This run uses the ASAP7 PDK with modified .lib files. The gates' delay, capacitance and power values were changed, so the results differ from those of the original ASAP7. The other PDK files (.lef, .gds, wire RC) are unchanged.

--- config.mk ---
export PLATFORM = asap7
export DESIGN_NAME = maxpool2_ctrl
export DESIGN_NICKNAME = d
export VERILOG_FILES = /design/src/rtl/maxpool2_ctrl.sv
export SDC_FILE = /design/constraint.sdc
export NUM_CORES = 1
export LEC_CHECK = 0
export BUFFER_PORTS_ARGS = -buffer_cell BUFx3_ASAP7_75t_R
export CAP_MARGIN = 20
export CORE_ASPECT_RATIO = 1.5
export CORE_MARGIN = 2.5
export CORE_UTILIZATION = 60
export CORNER = TC
export DETAILED_ROUTE_END_ITERATION = 6
export PLACE_DENSITY = 0.92
export SLEW_MARGIN = 0
export SYNTH_ARGS = -nofsm -noshare
export SYNTH_HDL_FRONTEND = slang
export SYNTH_SLANG_ARGS = --single-unit
export TC_NLDM_LIB_FILES = /design/modified/asap7sc7p5t_AO_RVT_TT_nldm_211120.lib /design/modified/asap7sc7p5t_INVBUF_RVT_TT_nldm_220122.lib /design/modified/asap7sc7p5t_OA_RVT_TT_nldm_211120.lib /design/modified/asap7sc7p5t_SIMPLE_RVT_TT_nldm_211120.lib /design/modified/asap7sc7p5t_SEQ_RVT_TT_nldm_220123.lib
export TNS_END_PERCENT = 100
--- constraint.sdc ---
# times in ps, capacitances in fF
create_clock -name clk -period 910 [get_ports clk]
set_input_delay 45.5 -clock clk [delete_from_list [all_inputs] [get_ports clk]]
set_output_delay 45.5 -clock clk [all_outputs]
set_load 5 [all_outputs]
--- src/rtl/maxpool2_ctrl.sv ---
// maxpool2_ctrl: 2x2 stride-2 signed max-pool from a sync-read RAM into a pooled RAM.
// Optional macro MAXPOOL_RELU_EN clamps negative results to 0 before writing.
module maxpool2_ctrl #(
  parameter int IN_W     = 8,
  parameter int IN_H     = 8,
  parameter int CHANNELS = 1,
  parameter int DATA_W   = 8,
  parameter int ADDR_W   = 16
) (
  input  logic              clk,
  input  logic              nreset,
  input  logic              en_ctrl,
  output logic [ADDR_W-1:0] r_addr,
  input  logic [DATA_W-1:0] r_data,
  output logic [ADDR_W-1:0] w_addr,
  output logic [DATA_W-1:0] w_data,
  output logic              en_write,
  output logic              busy,
  output logic              finish
);
  typedef enum logic [1:0] {IDLE, RD, WR, DONE} state_t;
  localparam logic [ADDR_W-1:0] W_L   = ADDR_W'(IN_W);
  localparam logic [ADDR_W-1:0] PLANE = ADDR_W'(IN_W * IN_H);
  localparam logic [ADDR_W-1:0] OX_L  = ADDR_W'(IN_W / 2 - 1);
  localparam logic [ADDR_W-1:0] OY_L  = ADDR_W'(IN_H / 2 - 1);
  localparam logic [ADDR_W-1:0] C_L   = ADDR_W'(CHANNELS - 1);
  state_t state;
  logic [1:0] k;
  logic [ADDR_W-1:0] ox, oy, c, nx, ny, nc;
  logic signed [DATA_W-1:0] mx, rd, fin, wv;
  logic [DATA_W-1:0] w_hold;
  logic last_x, last_y, last;
  function automatic logic [ADDR_W-1:0] elem(input logic [ADDR_W-1:0] cc, yy, xx,
                                             input logic [1:0] kk);
    return cc * PLANE + ((yy << 1) + ADDR_W'(kk[1])) * W_L + (xx << 1) + ADDR_W'(kk[0]);
  endfunction
  always_comb begin
    rd = $signed(r_data);
    fin = (rd > mx) ? rd : mx;
`ifdef MAXPOOL_RELU_EN
    wv = fin[DATA_W-1] ? '0 : fin;
`else
    wv = fin;
`endif
    last_x = ox == OX_L;
    last_y = oy == OY_L;
    last = last_x && last_y && c == C_L;
    nx = last_x ? '0 : ox + 1'b1;
    ny = last_x ? (last_y ? '0 : oy + 1'b1) : oy;
    nc = (last_x && last_y) ? c + 1'b1 : c;
  end
  // Element 3 arrives during WR, so the written value is the live fold of r_data.
  assign w_data = (state == WR) ? wv : w_hold;
  assign en_write = (state == WR) && en_ctrl;
  always_ff @(posedge clk or negedge nreset) begin
    if (!nreset) begin
      state <= IDLE;
      k <= '0;
      ox <= '0;
      oy <= '0;
      c <= '0;
      mx <= '0;
      w_hold <= '0;
      r_addr <= '0;
      w_addr <= '0;
      busy <= 1'b0;
      finish <= 1'b0;
    end else if (state != IDLE && !en_ctrl) begin
      state <= IDLE;
      k <= '0;
      ox <= '0;
      oy <= '0;
      c <= '0;
      w_addr <= '0;
      busy <= 1'b0;
      finish <= 1'b0;
    end else begin
      case (state)
        IDLE: if (en_ctrl) begin
          state <= RD;
          k <= '0;
          busy <= 1'b1;
          r_addr <= elem(c, oy, ox, 2'd0);
        end
        RD: begin
          if (k != 2'd0) mx <= (k == 2'd1) ? rd : fin;
          if (k == 2'd3) state <= WR;
          else r_addr <= elem(c, oy, ox, k + 2'd1);
          k <= k + 2'd1;
        end
        WR: begin
          w_hold <= wv;
          if (last) begin
            state <= DONE;
            busy <= 1'b0;
            finish <= 1'b1;
          end else begin
            state <= RD;
            ox <= nx;
            oy <= ny;
            c <= nc;
            w_addr <= w_addr + 1'b1;
            r_addr <= elem(nc, ny, nx, 2'd0);
          end
        end
        DONE: finish <= 1'b1;
        default: state <= IDLE;
      endcase
    end
  end
endmodule

--- asap7_excerpts/config.mk ---
# Some lines of asap7/config.mk
# A value set with ?= is a default, which the design's own settings replace.
export DONT_USE_CELLS          = *x1p*_ASAP7* *xp*_ASAP7*
export DONT_USE_CELLS          += SDF* ICG*
export PLACE_DENSITY ?= 0.60
export MIN_ROUTING_LAYER       ?= M2
export MIN_CLK_ROUTING_LAYER   ?= M4
export MAX_ROUTING_LAYER       ?= M7
--- asap7_excerpts/tech.lef ---
# Some lines of asap7/lef/asap7_tech_1x_201209.lef
LAYER M2
  TYPE ROUTING ;
  DIRECTION HORIZONTAL ;
  WIDTH 0.018 ;
  PITCH 0.045 0.036 ;
END M2
LAYER M3
  TYPE ROUTING ;
  DIRECTION VERTICAL ;
  PITCH 0.036 ;
  WIDTH 0.018 ;
END M3
LAYER M4
  TYPE ROUTING ;
  DIRECTION HORIZONTAL ;
  PITCH 0.048 ;
  WIDTH 0.024 ;
END M4
LAYER M5
  TYPE ROUTING ;
  DIRECTION VERTICAL ;
  PITCH 0.048 ;
  WIDTH 0.024 ;
END M5
LAYER M6
  TYPE ROUTING ;
  DIRECTION HORIZONTAL ;
  PITCH 0.064 ;
  WIDTH 0.032 ;
END M6
LAYER M7
  TYPE ROUTING ;
  DIRECTION VERTICAL ;
  PITCH 0.064 ;
  WIDTH 0.032 ;
  TYPE ROUTING ;
  DIRECTION VERTICAL ;
END M7
# Some lines of asap7/lef/asap7sc7p5t_28_R_1x_220121a.lef
SITE asap7sc7p5t
  CLASS CORE ;
  SIZE 0.054 BY 0.270 ;
END asap7sc7p5t
--- asap7_excerpts/setRC.tcl ---
# Some lines of asap7/setRC.tcl
# kohm/um and fF/um, for estimates until the routed wires are extracted.
set_layer_rc -layer M2 -resistance 4.62311E-02 -capacitance 1.84542E-01
set_layer_rc -layer M3 -resistance 3.63251E-02 -capacitance 1.53955E-01
set_layer_rc -layer M4 -resistance 2.03083E-02 -capacitance 1.89434E-01
set_layer_rc -layer M5 -resistance 1.93005E-02 -capacitance 1.71593E-01
set_layer_rc -layer M6 -resistance 1.18619E-02 -capacitance 1.76146E-01
set_layer_rc -layer M7 -resistance 1.25311E-02 -capacitance 1.47030E-01
set_wire_rc -signal -resistance 3.23151E-02 -capacitance 1.73323E-01
set_wire_rc -clock -resistance 5.13971E-02 -capacitance 1.44549E-01
--- asap7_excerpts/modified/cells.lib ---
/* modified .lib: these are not the original PDK's values */
/* Excerpt of the modified library that the flow read. It holds, for a selection of cell families,
   the type with the most total area after synthesis of the first run. It also covers part of the
   worst setup path after synthesis of the first run. Some of that path's arcs have their delay
   table, with only the index points near the path's slews and loads. Of an arc's conditions, only
   those that set its delay on the path are kept. The other tables are samples, cut to their first
   index points. All files have the units and conditions of the first. Other cells, attributes and
   tables are omitted. */
/* /design/modified/asap7sc7p5t_AO_RVT_TT_nldm_211120.lib (modified) */
library (asap7sc7p5t_AO_RVT_TT_nldm_211120) {
  delay_model : table_lookup;
  capacitive_load_unit (1,ff);
  leakage_power_unit : "1pW";
  time_unit : "1ps";
  voltage_unit : "1V";
  input_threshold_pct_fall : 50;
  input_threshold_pct_rise : 50;
  nom_voltage : 0.7;
  output_threshold_pct_fall : 50;
  output_threshold_pct_rise : 50;
  slew_lower_threshold_pct_fall : 10;
  slew_lower_threshold_pct_rise : 10;
  slew_upper_threshold_pct_fall : 90;
  slew_upper_threshold_pct_rise : 90;
  lu_table_template (delay_template_7x7_x1) {
    variable_1 : input_net_transition;
    variable_2 : total_output_net_capacitance;
  }
  power_lut_template (power_template_7x7_x1) {
    variable_1 : input_transition_time;
    variable_2 : total_output_net_capacitance;
  }
  cell (AO211x2_ASAP7_75t_R) {
    area : 0.23328;
    pin (Y) {
      direction : output;
      function : "(A1 * A2) + (B) + (C)";
      max_capacitance : 92.16;
      timing () {
        related_pin : "A1";
        timing_sense : positive_unate;
        timing_type : combinational;
        cell_rise (delay_template_7x7_x1) {
          index_1 ("5, 10, 20, 40");
          index_2 ("1.44, 2.88, 5.76");
          values ( \
            "33.1051, 37.8682, 45.985", \
            "34.785, 39.5761, 47.695", \
            "38.5061, 43.2694, 51.3554", \
            "46.3932, 51.1158, 59.2106" \
          );
        }
      }
    }
    pin (A1) {
      direction : input;
      capacitance : 0.922745;
    }
    pin (A2) {
      direction : input;
      capacitance : 0.869438;
    }
    pin (B) {
      direction : input;
      capacitance : 0.836537;
    }
    pin (C) {
      direction : input;
      capacitance : 0.877066;
    }
  }
  cell (AO21x1_ASAP7_75t_R) {
    area : 0.08748;
    leakage_power () {
      value : 201.413;
    }
    pin (Y) {
      direction : output;
      function : "(A1 * A2) + (B)";
      max_capacitance : 46.08;
      internal_power () {
        related_pin : "B";
        when : "(!A1 * !A2)";
        rise_power (power_template_7x7_x1) {
          index_1 ("5, 10, 20");
          index_2 ("0.72, 1.44");
          values ( \
            "0.18193, 0.189227", \
            "0.174442, 0.181327", \
            "0.167105, 0.172907" \
          );
        }
      }
    }
    pin (A1) {
      direction : input;
      capacitance : 0.567145;
    }
    pin (A2) {
      direction : input;
      capacitance : 0.58142;
    }
    pin (B) {
      direction : input;
      capacitance : 0.582152;
    }
  }
}
/* /design/modified/asap7sc7p5t_INVBUF_RVT_TT_nldm_220122.lib (modified) */
library (asap7sc7p5t_INVBUF_RVT_TT_nldm_211120) {
  lu_table_template (delay_template_7x7_x1) {
    variable_1 : input_net_transition;
    variable_2 : total_output_net_capacitance;
  }
  cell (BUFx2_ASAP7_75t_R) {
    area : 0.0729;
    leakage_power () {
      value : 181.447;
    }
    pin (Y) {
      direction : output;
      function : "A";
      max_capacitance : 92.16;
    }
    pin (A) {
      direction : input;
      capacitance : 0.577021;
    }
  }
  cell (BUFx3_ASAP7_75t_R) {
    area : 0.08748;
    pin (Y) {
      direction : output;
      function : "A";
      max_capacitance : 92.16;
      timing () {
        related_pin : "A";
        timing_sense : positive_unate;
        timing_type : combinational;
        cell_fall (delay_template_7x7_x1) {
          index_1 ("10, 20");
          index_2 ("2.88, 5.76, 11.52");
          values ( \
            "20.9777, 24.8101, 31.6161", \
            "24.7211, 28.5323, 35.1656" \
          );
        }
      }
    }
    pin (A) {
      direction : input;
      capacitance : 0.679957;
    }
  }
  cell (INVx1_ASAP7_75t_R) {
    area : 0.04374;
    leakage_power () {
      value : 87.9931;
    }
    pin (Y) {
      direction : output;
      function : "!A";
      max_capacitance : 46.08;
      timing () {
        related_pin : "A";
        timing_sense : negative_unate;
        timing_type : combinational;
        cell_rise (delay_template_7x7_x1) {
          index_1 ("5, 10, 20");
          index_2 ("0.72, 1.44, 2.88");
          values ( \
            "6.63086, 9.4476, 14.9525", \
            "8.35139, 11.1513, 16.6204", \
            "11.1295, 14.6579, 20.318" \
          );
        }
      }
    }
    pin (A) {
      direction : input;
      capacitance : 0.669522;
    }
  }
}
/* /design/modified/asap7sc7p5t_OA_RVT_TT_nldm_211120.lib (modified) */
library (asap7sc7p5t_OA_RVT_TT_nldm_211120) {
  lu_table_template (delay_template_7x7_x1) {
    variable_1 : input_net_transition;
    variable_2 : total_output_net_capacitance;
  }
  cell (OA21x2_ASAP7_75t_R) {
    area : 0.10206;
    leakage_power () {
      value : 318.301;
    }
    pin (Y) {
      direction : output;
      function : "(A1 * B) + (A2 * B)";
      max_capacitance : 92.16;
    }
    pin (A1) {
      direction : input;
      capacitance : 0.471481;
    }
    pin (A2) {
      direction : input;
      capacitance : 0.497157;
    }
    pin (B) {
      direction : input;
      capacitance : 0.486756;
    }
  }
  cell (OA31x2_ASAP7_75t_R) {
    area : 0.2187;
    pin (Y) {
      direction : output;
      function : "(A1 * B1) + (A2 * B1) + (A3 * B1)";
      max_capacitance : 92.16;
      timing () {
        related_pin : "A3";
        timing_sense : positive_unate;
        timing_type : combinational;
        cell_rise (delay_template_7x7_x1) {
          index_1 ("5, 10, 20");
          index_2 ("1.44, 2.88");
          values ( \
            "30.5728, 35.3166", \
            "32.23, 37.0138", \
            "35.8632, 40.5998" \
          );
        }
      }
    }
    pin (A1) {
      direction : input;
      capacitance : 0.749493;
    }
    pin (A2) {
      direction : input;
      capacitance : 0.753369;
    }
    pin (A3) {
      direction : input;
      capacitance : 0.904094;
    }
    pin (B1) {
      direction : input;
      capacitance : 0.42653;
    }
  }
}
/* /design/modified/asap7sc7p5t_SIMPLE_RVT_TT_nldm_211120.lib (modified) */
library (asap7sc7p5t_SIMPLE_RVT_TT_nldm_211120) {
  lu_table_template (delay_template_7x7_x1) {
    variable_1 : input_net_transition;
    variable_2 : total_output_net_capacitance;
  }
  power_lut_template (power_template_7x7_x1) {
    variable_1 : input_transition_time;
    variable_2 : total_output_net_capacitance;
  }
  cell (AND2x2_ASAP7_75t_R) {
    area : 0.08748;
    leakage_power () {
      value : 257.632;
    }
    pin (Y) {
      direction : output;
      function : "(A * B)";
      max_capacitance : 92.16;
    }
    pin (A) {
      direction : input;
      capacitance : 0.497826;
    }
    pin (B) {
      direction : input;
      capacitance : 0.542112;
    }
  }
  cell (AND5x1_ASAP7_75t_R) {
    area : 0.11664;
    pin (Y) {
      direction : output;
      function : "(A * B * C * D * E)";
      max_capacitance : 368.64;
      timing () {
        related_pin : "E";
        timing_sense : positive_unate;
        timing_type : combinational;
        cell_rise (delay_template_7x7_x1) {
          index_1 ("5, 10, 20");
          index_2 ("5.76, 11.52, 23.04");
          values ( \
            "62.4577, 86.7142, 133.753", \
            "63.4654, 87.7144, 134.757", \
            "65.1047, 89.3456, 136.379" \
          );
        }
      }
    }
    pin (A) {
      direction : input;
      capacitance : 0.530918;
    }
    pin (B) {
      direction : input;
      capacitance : 0.481692;
    }
    pin (C) {
      direction : input;
      capacitance : 0.480736;
    }
    pin (D) {
      direction : input;
      capacitance : 0.482218;
    }
    pin (E) {
      direction : input;
      capacitance : 0.520175;
    }
  }
  cell (FAx1_ASAP7_75t_R) {
    area : 0.20412;
    leakage_power () {
      value : 350.112;
    }
    pin (CON) {
      direction : output;
      function : "(!A * !B) + (!A * !CI) + (!B * !CI)";
      max_capacitance : 46.08;
      timing () {
        related_pin : "CI";
        timing_sense : negative_unate;
        timing_type : combinational;
        when : "(!A * B)";
        cell_rise (delay_template_7x7_x1) {
          index_1 ("10, 20, 40");
          index_2 ("2.88, 5.76, 11.52");
          values ( \
            "56.7083, 91.4184, 159.988", \
            "61.4045, 96.0534, 164.596", \
            "71.4464, 105.876, 174.531" \
          );
        }
      }
    }
    pin (SN) {
      direction : output;
      function : "(A * B * !CI) + (A * !B * CI) + (!A * B * CI) + (!A * !B * !CI)";
      max_capacitance : 46.08;
    }
    pin (A) {
      direction : input;
      capacitance : 1.80869;
    }
    pin (B) {
      direction : input;
      capacitance : 1.97674;
    }
    pin (CI) {
      direction : input;
      capacitance : 1.47952;
    }
  }
  cell (NAND2x1_ASAP7_75t_R) {
    area : 0.08748;
    leakage_power () {
      value : 160.574;
    }
    pin (Y) {
      direction : output;
      function : "(!A) + (!B)";
      max_capacitance : 46.08;
      timing () {
        related_pin : "A";
        timing_sense : negative_unate;
        timing_type : combinational;
        cell_fall (delay_template_7x7_x1) {
          index_1 ("20, 40");
          index_2 ("0.72, 1.44, 2.88, 5.76");
          values ( \
            "11.9131, 14.7178, 19.6982, 28.9687", \
            "14.8091, 18.2662, 24.088, 34.3587" \
          );
        }
      }
    }
    pin (A) {
      direction : input;
      capacitance : 1.03969;
    }
    pin (B) {
      direction : input;
      capacitance : 1.03985;
    }
  }
  cell (NOR2x1_ASAP7_75t_R) {
    area : 0.08748;
    leakage_power () {
      value : 92.731;
    }
    pin (Y) {
      direction : output;
      function : "(!A * !B)";
      max_capacitance : 46.08;
      timing () {
        related_pin : "B";
        timing_sense : negative_unate;
        timing_type : combinational;
        cell_rise (delay_template_7x7_x1) {
          index_1 ("5, 10, 20");
          index_2 ("0.72, 1.44");
          values ( \
            "8.95972, 12.1676", \
            "10.5877, 13.875", \
            "13.3829, 17.2495" \
          );
        }
      }
    }
    pin (A) {
      direction : input;
      capacitance : 1.04141;
    }
    pin (B) {
      direction : input;
      capacitance : 1.05787;
    }
  }
  cell (OR3x1_ASAP7_75t_R) {
    area : 0.08748;
    leakage_power () {
      value : 169.913;
    }
    pin (Y) {
      direction : output;
      function : "(A) + (B) + (C)";
      max_capacitance : 46.08;
    }
    pin (A) {
      direction : input;
      capacitance : 0.567849;
    }
    pin (B) {
      direction : input;
      capacitance : 0.53094;
    }
    pin (C) {
      direction : input;
      capacitance : 0.531214;
    }
  }
  cell (OR4x1_ASAP7_75t_R) {
    area : 0.10206;
    pin (Y) {
      direction : output;
      function : "(A) + (B) + (C) + (D)";
      max_capacitance : 46.08;
      timing () {
        related_pin : "D";
        timing_sense : positive_unate;
        timing_type : combinational;
        cell_fall (delay_template_7x7_x1) {
          index_1 ("5, 10, 20, 40");
          index_2 ("0.72, 1.44, 2.88");
          values ( \
            "35.207, 39.115, 45.45", \
            "36.1772, 40.0731, 46.4071", \
            "37.967, 41.883, 48.2163", \
            "41.2428, 45.1473, 51.4485" \
          );
        }
      }
    }
    pin (A) {
      direction : input;
      capacitance : 0.572328;
    }
    pin (B) {
      direction : input;
      capacitance : 0.529781;
    }
    pin (C) {
      direction : input;
      capacitance : 0.525866;
    }
    pin (D) {
      direction : input;
      capacitance : 0.544543;
    }
  }
  cell (TIEHIx1_ASAP7_75t_R) {
    area : 0.04374;
    leakage_power () {
      value : 1.63968;
    }
    pin (H) {
      direction : output;
      function : "1";
    }
  }
  cell (XNOR2x2_ASAP7_75t_R) {
    area : 0.16038;
    leakage_power () {
      value : 428.132;
    }
    pin (Y) {
      direction : output;
      function : "(A * B) + (!A * !B)";
      max_capacitance : 92.16;
      timing () {
        related_pin : "B";
        timing_sense : negative_unate;
        timing_type : combinational;
        when : "!A";
        cell_fall (delay_template_7x7_x1) {
          index_1 ("5, 10, 20");
          index_2 ("1.44, 2.88");
          values ( \
            "37.2012, 41.1843", \
            "38.8183, 42.7646", \
            "41.6796, 45.6525" \
          );
        }
      }
      internal_power () {
        related_pin : "B";
        when : "!A";
        rise_power (power_template_7x7_x1) {
          index_1 ("5, 10, 20");
          index_2 ("1.44, 2.88, 5.76");
          values ( \
            "0.66598, 0.676639, 0.687114", \
            "0.660596, 0.670813, 0.680904", \
            "0.652667, 0.662884, 0.67355" \
          );
        }
      }
    }
    pin (A) {
      direction : input;
      capacitance : 1.06992;
    }
    pin (B) {
      direction : input;
      capacitance : 1.03438;
    }
  }
}
/* /design/modified/asap7sc7p5t_SEQ_RVT_TT_nldm_220123.lib (modified) */
library (asap7sc7p5t_SEQ_RVT_TT_nldm_220123) {
  lu_table_template (delay_template_7x7) {
    variable_1 : input_net_transition;
    variable_2 : total_output_net_capacitance;
  }
  power_lut_template (passive_power_template_7x1) {
    variable_1 : input_transition_time;
  }
  cell (DFFASRHQNx1_ASAP7_75t_R) {
    area : 0.37908;
    leakage_power () {
      value : 334.724;
    }
    pin (QN) {
      direction : output;
      function : "IQN";
      max_capacitance : 46.08;
      timing () {
        related_pin : "CLK";
        timing_sense : non_unate;
        timing_type : rising_edge;
        cell_rise (delay_template_7x7) {
          index_1 ("5, 10");
          index_2 ("2.88, 5.76, 11.52");
          values ( \
            "86.4521, 105.215, 137.505", \
            "88.7514, 107.515, 139.806" \
          );
        }
      }
    }
    pin (CLK) {
      direction : input;
      capacitance : 0.518447;
      internal_power () {
        when : "(!D * !RESETN * !SETN * !QN)";
        rise_power (passive_power_template_7x1) {
          index_1 ("5, 10");
          values ( \
            "0.320417, 0.31693" \
          );
        }
      }
    }
    pin (D) {
      direction : input;
      capacitance : 0.62908;
    }
    pin (RESETN) {
      direction : input;
      capacitance : 0.828565;
    }
    pin (SETN) {
      direction : input;
      capacitance : 1.20898;
    }
    ff (IQN,IQNN) {
      clear : "!SETN";
      clocked_on : "CLK";
      next_state : "!D";
      preset : "!RESETN";
    }
  }
}
(results with the modified .lib)
=== Use of the excerpt's cells after synthesis of the first run ===
{| class="wikitable"
|+ Cells by type
! cell type !! count !! area (µm²)
|-
| DFFASRHQNx1 || 102 || 38.666
|-
| XNOR2x2 || 62 || 9.944
|-
| AO21x1 || 83 || 7.261
|-
| OA21x2 || 53 || 5.409
|-
| NAND2x1 || 50 || 4.374
|-
| INVx1 || 96 || 4.199
|-
| FAx1 || 18 || 3.674
|-
| NOR2x1 || 42 || 3.674
|-
| BUFx2 || 49 || 3.572
|-
| AND2x2 || 37 || 3.237
|-
| OR3x1 || 36 || 3.149
|-
| OR4x1 || 20 || 2.041
|-
| OA31x2 || 3 || 0.656
|-
| AND5x1 || 5 || 0.583
|-
| BUFx3 || 4 || 0.350
|-
| AO211x2 || 1 || 0.233
|-
| TIEHIx1 || 1 || 0.044
|-
| types not in the excerpt (25) || 252 || 30.487
|-
| all cells || 914 || 121.553
|}

=== Worst setup path after synthesis of the first run, arc by arc ===
No wires, ideal clock.

* Kind: register -> register
* Clock arrival at the launching flip-flop: 0.0 ps

{| class="wikitable"
|+ Arcs
! cell type !! arc !! edge in and out !! input slew (ps) !! load (fF) !! cell delay (ps)
|-
| DFFASRHQNx1 || CLK->QN || rise->rise || 0.0 || 6.10 || 104.8
|-
| AND4x1 || A->Y || rise->rise || 87.8 || 0.52 || 43.7
|-
| AND5x1 || E->Y || rise->rise || 14.9 || 1.54 || 46.5
|-
| NAND2x1 || A->Y || rise->fall || 25.4 || 1.56 || 16.1
|-
| OR4x1 || D->Y || fall->fall || 18.6 || 0.68 || 37.5
|-
| BUFx3 || A->Y || fall->fall || 14.0 || 6.53 || 27.2
|-
| NOR2x1 || B->Y || fall->rise || 19.6 || 1.03 || 14.9
|-
| XNOR2x2 || B->Y || rise->fall || 18.0 || 2.39 || 43.7
|-
| FAx1 || CI->CON || fall->rise || 16.8 || 3.24 || 64.3
|-
| FAx1 || CON->SN || rise->fall || 113.9 || 2.53 || 66.6
|-
| NAND2x1 || A->Y || fall->rise || 86.6 || 2.65 || 49.1
|-
| AND3x1 || A->Y || rise->rise || 53.6 || 1.63 || 39.0
|-
| AND4x1 || D->Y || rise->rise || 22.0 || 0.34 || 31.0
|-
| OA211x2 || C->Y || rise->rise || 11.8 || 2.21 || 37.6
|-
| OA31x2 || A2->Y || rise->rise || 21.6 || 1.96 || 39.5
|-
| OA31x2 || A3->Y || rise->rise || 19.7 || 1.46 || 35.8
|-
| AO21x1 || B->Y || rise->rise || 17.4 || 0.91 || 22.6
|-
| AO211x2 || A1->Y || rise->rise || 16.6 || 0.63 || 34.5
|}

* Data arrival time: 754.5 ps
* Required time: 882.1 ps
* Setup slack: 127.5 ps

(results with the modified .lib)
==> metrics, run 1 <==
Slew headroom=around a fifth; DR WL/cell=approximately 2.2 um; mapped cell area=around 120 um2; RSZ-0062 raised after global routing=false; CTS tree=done; Layout Skew=~7.4 ps; row cnt=63; hold slack final=~3.7 ps; share of cells above drive strength 1=33.3%; Netlist cell types=42; most frequent cells in the layout=102 x DFFASRHQNx1, 102 x TIEHIx1, 96 x INVx1, 82 x AO21x1, 67 x BUFx3; setup bufs post-CTS=0; M3 wire len=about 1.5 mm; final instance area=approximately 130 um2; Yosys top cell area share=31.8%; fmax=roughly 1.2 GHz; max layer used=M6; Worst VDD drop=around 0.0015 V; area growth from synthesis to layout=10.8%; DRT antenna net count=0; Hold WC Path Type=in -> reg; ys async rst share=100%; deepest clock path buffer count=2; # nets final=between 1000 and 1500; fin. max-slew vios=0; GPL Wtd Cong=between 0.6 and 0.7; First-pass DRT Iterations=4; Non-Filler Instances=1182; Placed Area=131 um2; Tot GR Track Use=approximately 8.4%; post-DR vias/cell=~7.7; Critical Setup Path Class=reg -> reg; sequential share of the synthesized area=between 30% and 40%; Final WS setup=69.0 ps; Tcrit/Tclk final=92.4%; Clock Sink Count=102; top_reg_cell synth=DFFASRHQNx1; latest clock arrival within the worst-skew pair=76 ps; status=finished clean; vias in the first global route=~8000; die width=roughly 17 um; TritonCTS buffer count=9; Worst Path Arrival=between 800 and 900 ps; drt initial violations=319; post-synth top area cell=DFFASRHQNx1; synth top area cells=DFFASRHQNx1 32%, XNOR2x2 8.2%, AO21x1 6.0%; Die ar.=373 um2; measured slew at the worst slew-check pin=253 ps; DR WL M4=262 um; final number of hold-violating endpoints=0; first-pass GRT wire length=slightly above 4 mm; critical path capture point type=register; Critical Path RT=963 ps; DRC=0; IO Port Bufs=between 50 and 60; crit start category=register; R2R Setup Slk=slightly below 70 ps; final WL=between 2 and 3 mm; largest net degree at the start of global routing=65; Die Span Y=about 22 um; GR Overflow Total=0; io pins=between 50 and 60; antenna cell count=0; Initial Util=between 60% and 70%; Syn. warnings=1; post-CTS sizing=0; Place WS=approximately 85 ps; Max-Cap Viols=0; Core Footprint=197 um2; Seq cells post-synth=102; Post-Syn Instances=914; fillcell total=around 1000; root buf cell=BUFx4; setup TNS=0 ps; Power per Cell Area=about 2500 mW/mm2; H-Tree Depth=3; Syn Area/Cell=0.133 um2; DRT M2 WL=813 um; Final Critical Period=around 840 ps; DP HPWL=about 2.0 mm; Leakage=between 150 and 200 nW; final setup vio count=0; crit-path max FO=8; Via Count=about 9100; Cells after DPL=1150; Reg clk slew, reported paths=40 ps
-- layer usage --
metal,vias to the layer above,global-route usage (%)
M1,3272,-
M2,5085,17.0
M3,652,19.6
M4,79,1.79
M5,4,1.85
M6,0,0
M7,-,0
-- state kept, by name, summed over array words and instances (netlist names) --
register,count
finish,1
mx,8
oy,16
busy,1
c,16
r_addr,16
ox,16
w_hold,8
state,2
k,2
w_addr,16
-- final cells by class --
class	count	area, um2	area share, %
Tap cell	126	3.67	2.73
Inverter	96	4.20	3.12
Timing Repair Buffer	83	7.03	5.22
Clock buffer	9	0.919	0.682
Multi-Input combinational cell	657	74.1	55.0
Tie cell	102	4.46	3.31
Clock inverter	7	1.68	1.24
Sequential cell	102	38.7	28.7
-- cells by family after synthesis --
logic type,count (synthesis),share of synthesized area [%]
AOI/OAI and AO/OA,242,22.3
xor gates and xnor gates,86,11.4
adders and majority gates,35,4.86
buffers and inverters,154,7.23
DFF,102,31.8
other,1,0.0360
and+or+nand+nor,294,22.4
-- critical path: stages (launching register included) --
cell	delay [ps]
DFFASRHQNx1	115
NOR2x1	57
AND3x4	45
NAND2x1	15
OR4x1	64
NOR2x1	23
XNOR2x2	46
FAx1	142
NAND2x1	61
AND3x1	42
AND4x1	32
OA211x2	38
OA31x2	41
OA31x2	37
AO21x1	23
AO211x2	35
-- repair_timing --
action,in CTS,in global routing
endpoints found under the setup margin,0,0
hold buffers,10,6
endpoints found under the hold margin,43,7
-- Yosys cell counts (25+ instances only) --
cell type and n:
XNOR2x2 62, OAI21x1 25, INVx1 96, OA21x2 53, OR3x1 36, AND3x1 37
NOR2x1 42, BUFx2 49, AND2x2 37, NAND2x1 50, AO21x1 83, DFFASRHQNx1 102
OR2x2 34
-- metrics by stage --
step | utilization (%) | total power, mW
2_1_floorplan | - | 0.219
3_3_place_gp | 66.6 | 0.238
3_5_place_dp | 66.6 | 0.239
4_1_cts | 68.3 | 0.339
5_1_grt | 68.5 | 0.349
6_report | 68.5 | 0.340
-- path summary, 6_finish.rpt --
path / from / endpoint / depth (start not counted)
setup / recovery: ox[1] / r_addr[15] / 15
hold / removal: r_data[5] / mx[5] / 3
setup reg to reg: ox[1] / r_addr[15] / 15
hold reg to reg: r_addr[10] / r_addr[10] / 1
max in group asynchronous: nreset / oy[15] / 4
min in group asynchronous: nreset / c[6] / 3
-- where the power goes --
part,internal (mW),total (mW),leakage [nW],switching (mW)
registers,0.117,0.129,17.8,0.0113
logic,0.0601,0.110,161,0.0493
clock network,0.0424,0.102,3.51,0.0593
total,0.220,0.340,182,0.120
(Power assumes the default switching activity.)
==> run 2: changes to the inputs <==
Settings changed: CORE_UTILIZATION 60 to 55, PLACE_DENSITY 0.92 to 0.86.
(results with the modified .lib)
==> run 2 against run 1 <==
Compared with the run above:
- non-clock buffer count fell by 7
- sequential power barely moved
- global-route usage fell by 0.45 points
- power rose by 5.8%
- count of clock-buffer cells in the layout rose by 2
- critical path type unchanged
- utilization fell by 6.2 points
- final cell count barely moved
- critical endpoint unchanged
- fmax fell by 0.57%
- setup slack got worse by 4.8 ps
==> metrics, run 2 (synthesis gave the netlist of run 1 again) <==
final number of hold-violating endpoints=0; first-pass GRT wire length=~4.2 mm; Place WS=between 70 and 80 ps; vias in the first global route=about 8100; # nets final=~1100; status=finished clean; fin. max-slew vios=0; fillcell total=~1100; R2R Setup Slk=about 64 ps; First-pass DRT Iterations=4; Slew headroom=between 20% and 30%; RSZ-0062 raised after global routing=false; Core Footprint=216 um2; measured slew at the worst slew-check pin=about 240 ps; Leakage=182 nW; crit start category=register; share of cells above drive strength 1=32.9%; Power Total=~360 uW; DRC=0; Non-Filler Instances=approximately 1200; Die Span Y=23.2 um; Worst Path Arrival=roughly 900 ps; Initial Util=between 50% and 60%; io pins=54; root buf cell=BUFx4; Cells after DPL=between 1000 and 1500; most frequent cells in the layout=102 x DFFASRHQNx1, 102 x TIEHIx1, 96 x INVx1, 82 x AO21x1, 66 x BUFx3; final instance area=between 100 and 150 um2; Reg clk slew, reported paths=38 ps; Hold WC Path Type=in -> reg; latest clock arrival within the worst-skew pair=around 76 ps; row cnt=66; Critical Path RT=slightly below 1000 ps; TritonCTS buffer count=9; Final WS setup=64.2 ps; DP HPWL=~2.1 mm; Worst VDD drop=between 0.001 and 0.0015 V; FF+latch area=roughly 39 um2; Placed Area=between 100 and 150 um2; final setup vio count=0; GR Overflow Total=0; deepest clock path buffer count=2; die width=around 17 um; Tot GR Track Use=7.98%; Power per Cell Area=around 2700 mW/mm2; Critical Setup Path Class=reg -> reg; area growth from synthesis to layout=10.5%; CTS tree=done; fmax=between 1 and 1.5 GHz; antenna cell count=0; Clock Sink Count=102; final WL=approximately 2.7 mm; Via Count=9037; Final Critical Period=846 ps; H-Tree Depth=3; post-DR vias/cell=around 7.7; Tcrit/Tclk final=92.9%; GPL Wtd Cong=about 0.63; drt initial violations=221; area occupied by multi-input gates=between 70 and 80 um2; Max-Cap Viols=0; largest net degree at the start of global routing=53; crit-path max FO=8; critical path capture point type=register; IO Port Bufs=53; Layout Skew=7.21 ps; Die ar.=between 300 and 400 um2; setup TNS=0 ps; DRT antenna net count=0; DR WL/cell=between 2 and 2.5 um
==> run 2: changes by cell type in the layout (fill, tap and decap cells not counted), sizes merged <==
cell / previous run / this run
BUF: 92 / 87
CKINVDC: 4 / 2
==> run 2: per-stage QoR <==
stage / hold WS [ps] / util [%]
floorplan: 17.4 / -
global placement: 68.3 / 60.8
detailed placement: 69.0 / 60.8
CTS: 1.31 / 62.3
global route: 0.0346 / 62.3
finish: 2.40 / 62.3
==> run 2: layer usage <==
layer | global-route usage, % | vias to the layer above | wire length (um)
M3 | 19.0 | 627 | 1520
M1 | - | 3259 | -
M4 | 1.90 | 77 | 271
M5 | 1.80 | 0 | 77
M6 | 0 | 0 | 0
M7 | 0 | - | 0
M2 | 15.5 | 5074 | 812
==> run 2: where the power goes <==
| part | switching [mW] | leakage (nW) | internal (mW) | total (mW) |
|---|---|---|---|---|
| logic | 0.0489 | 160 | 0.0595 | 0.109 |
| clock network | 0.0571 | 4.26 | 0.0654 | 0.123 |
| registers | 0.0111 | 17.8 | 0.117 | 0.128 |
==> run 2: timing repair <==
action,in CTS,in global routing
hold endpoints to repair,57,0
resized for setup,0,0
setup buffers,0,0
hold buffers,10,0
==> run 2: worst max-delay path: stages, from the launching register on <==
cell and delay [ps]:
DFFASRHQNx1 112, NOR2x1 57, AND3x4 45, NAND2x1 15, OR4x1 63, NOR2x1 23
XNOR2x2 46, FAx1 145, NAND2x1 62, AND3x1 43, AND4x1 32, OA211x2 39
OA31x2 41, OA31x2 37, AO21x1 23, AO211x2 35
==> run 2: path summary, 6_finish.rpt <==
path	start	to	cells past startpoint
worst max register to register	ox[1]	r_addr[15]	15
min in group asynchronous	nreset	w_hold[3]	3
worst max-delay path	ox[1]	r_addr[15]	15
worst min register to register	r_addr[10]	r_addr[10]	1
max in group asynchronous	nreset	ox[9]	4
worst min-delay path	r_data[0]	mx[0]	3
==> run 2: cell type report <==
cell class                      instances  area share [%]
Multi-Input combinational cell        657            55.2
Sequential cell                       102            28.8
Timing Repair Buffer                   76            4.84
Tie cell                              102            3.32
Inverter                               96            3.13
Tap cell                              132            2.87
Clock buffer                           11            1.16
Clock inverter                          5           0.727
==> run 3: changes to the inputs <==
Settings changed: CTS_BUF_LIST set to BUFx16f_ASAP7_75t_R, PLACE_DENSITY 0.86 to unset, PLACE_DENSITY_LB_ADDON set to 0.3.
(results with the modified .lib)
==> run 3 against run 2 <==
Compared with the run above:
- the flow now finishes with violations (negative hold slack)
- power grew 17%
- design area rose by 0.32%
- non-clock buffer count down 9
- via count shrank 2.9%
- critical path depth stayed put
- sequential share of layout area decreased by 0.090 points
==> metrics, run 3 (synthesis gave the netlist of run 1 again) <==
CTS tree=done; Reg clk slew, reported paths=about 14 ps; Place WS=80.2 ps; crit start category=register; Max-Cap Viols=0; DP HPWL=approximately 2.1 mm; Worst VDD drop=0.00151 V; Power per Cell Area=between 3000 and 4000 mW/mm2; die width=around 17 um; Clock Sink Count=approximately 100; Leakage=184 nW; first-pass GRT wire length=between 4 and 5 mm; deepest clock path buffer count=2; Slew headroom=a little over a fifth; DRC=0; status=finished, violations left; GPL Wtd Cong=approximately 0.6; cts hold-fix bufs=0; DR WL/cell=roughly 2.3 um; Die ar.=398 um2; NetSw=~120 uW; largest net degree at the start of global routing=60; io pins=54; post-DR vias/cell=7.50; post-CTS sizing=0; # nets final=1064; share of cells above drive strength 1=around a third; failing checks=negative hold slack; DRT antenna net count=0; antenna cell count=0; IO Port Bufs=between 50 and 60; Clock power frac=43.5%; final setup vio count=0; Critical Path RT=roughly 940 ps; Critical Setup Path Class=reg -> reg; measured slew at the worst slew-check pin=~250 ps; H-Tree Depth=3; vias in the first global route=7895; R2R Setup Slk=~75 ps; final number of hold-violating endpoints=3; Hold WC Path Type=in -> async; Initial Util=about 56%; TritonCTS buffer count=9; Layout Skew=5.37 ps; Via Count=slightly below 9000; cell-internal power=about 300 uW; FF-to-FF Start=ox[1]; final WL=2.69 mm; reg-to-reg critical path endpoint=r_addr[15]; Tot GR Track Use=roughly 8.1%; crit-path max FO=8; RSZ-0062 raised after global routing=false; Switching Fraction=about 28%; setup TNS=0 ps; area growth from synthesis to layout=10.8%; Seq pwr share=between 30% and 40%; Tcrit/Tclk final=91.8%; Core Footprint=about 220 um2; fin. max-slew vios=0; row cnt=66; fmax=between 1 and 1.5 GHz; First-pass DRT Iterations=4; root buf cell=BUFx16f; R2R cell count=15; Power Total=419 uW; hold slack final=-1.75 ps; latest clock arrival within the worst-skew pair=between 50 and 60 ps; Worst Path Arrival=around 860 ps; drt initial violations=about 260; critical path capture point type=register; Comb power frac=25.6%; setup bufs post-CTS=0; most frequent cells in the layout=102 x DFFASRHQNx1, 102 x TIEHIx1, 98 x INVx1, 82 x AO21x1, 67 x BUFx3; GR Overflow Total=0; Final Critical Period=around 840 ps; Final WS setup=between 70 and 80 ps; Die Span Y=between 20 and 25 um
## run 3: worst max path at each step
stage | from | to | slack [ps] | cells after the start
detailed placement | ox[1] | r_addr[15] | 80 | 15
floorplan | oy[10] | r_addr[15] | 128 | 16
finish | ox[1] | r_addr[15] | 75 | 15
global placement | ox[1] | r_addr[15] | 98 | 15
global route | ox[1] | r_addr[15] | 45 | 15
CTS | ox[1] | r_addr[15] | 75 | 15
## run 3: power by group through the flow
stage	combinational [mW]	clock (mW)	sequential [mW]
2_1_floorplan	0.0887	0	0.130
3_3_place_gp	0.107	0	0.132
3_5_place_dp	0.107	0	0.132
4_1_cts	0.108	0.183	0.130
5_1_grt	0.112	0.187	0.130
6_report	0.107	0.182	0.130
## run 3: critical path: stages (launching register included)
cell         delay (ps)
DFFASRHQNx1         104
NOR2x1               57
AND3x4               45
NAND2x1              15
OR4x1                63
NOR2x1               22
XNOR2x2              46
FAx1                141
NAND2x1              62
AND3x1               42
AND4x1               32
OA211x2              39
OA31x2               41
OA31x2               37
AO21x1               23
AO211x2              35
## run 3: per-stage QoR
step	instance area [um2]	std cells	utilization (%)
floorplan	126	1015	-
global placement	131	1156	60.8
detailed placement	131	1156	60.8
CTS	135	1171	62.5
global route	135	1171	62.5
finish	135	1171	62.5
## run 3: cell type report
cell class / instances / area, um2
fillers: 1206 / 80.8
multi-input cells: 657 / 74.1
clock inverters: 6 / 0.714
repair buffers: 67 / 5.86
clock buffers: 9 / 2.89
inverters: 96 / 4.20
well taps: 132 / 3.85
flip-flops and latches: 102 / 38.7
tie cells: 102 / 4.46
## run 3: per-layer routing
metal	vias to the layer above	wire length (um)	GRT usage (%)
M3	520	1490	18.6
M7	-	0	0
M5	0	69	2.04
M4	57	231	1.64
M2	4963	894	16.3
M6	0	0	0
M1	3238	-	-
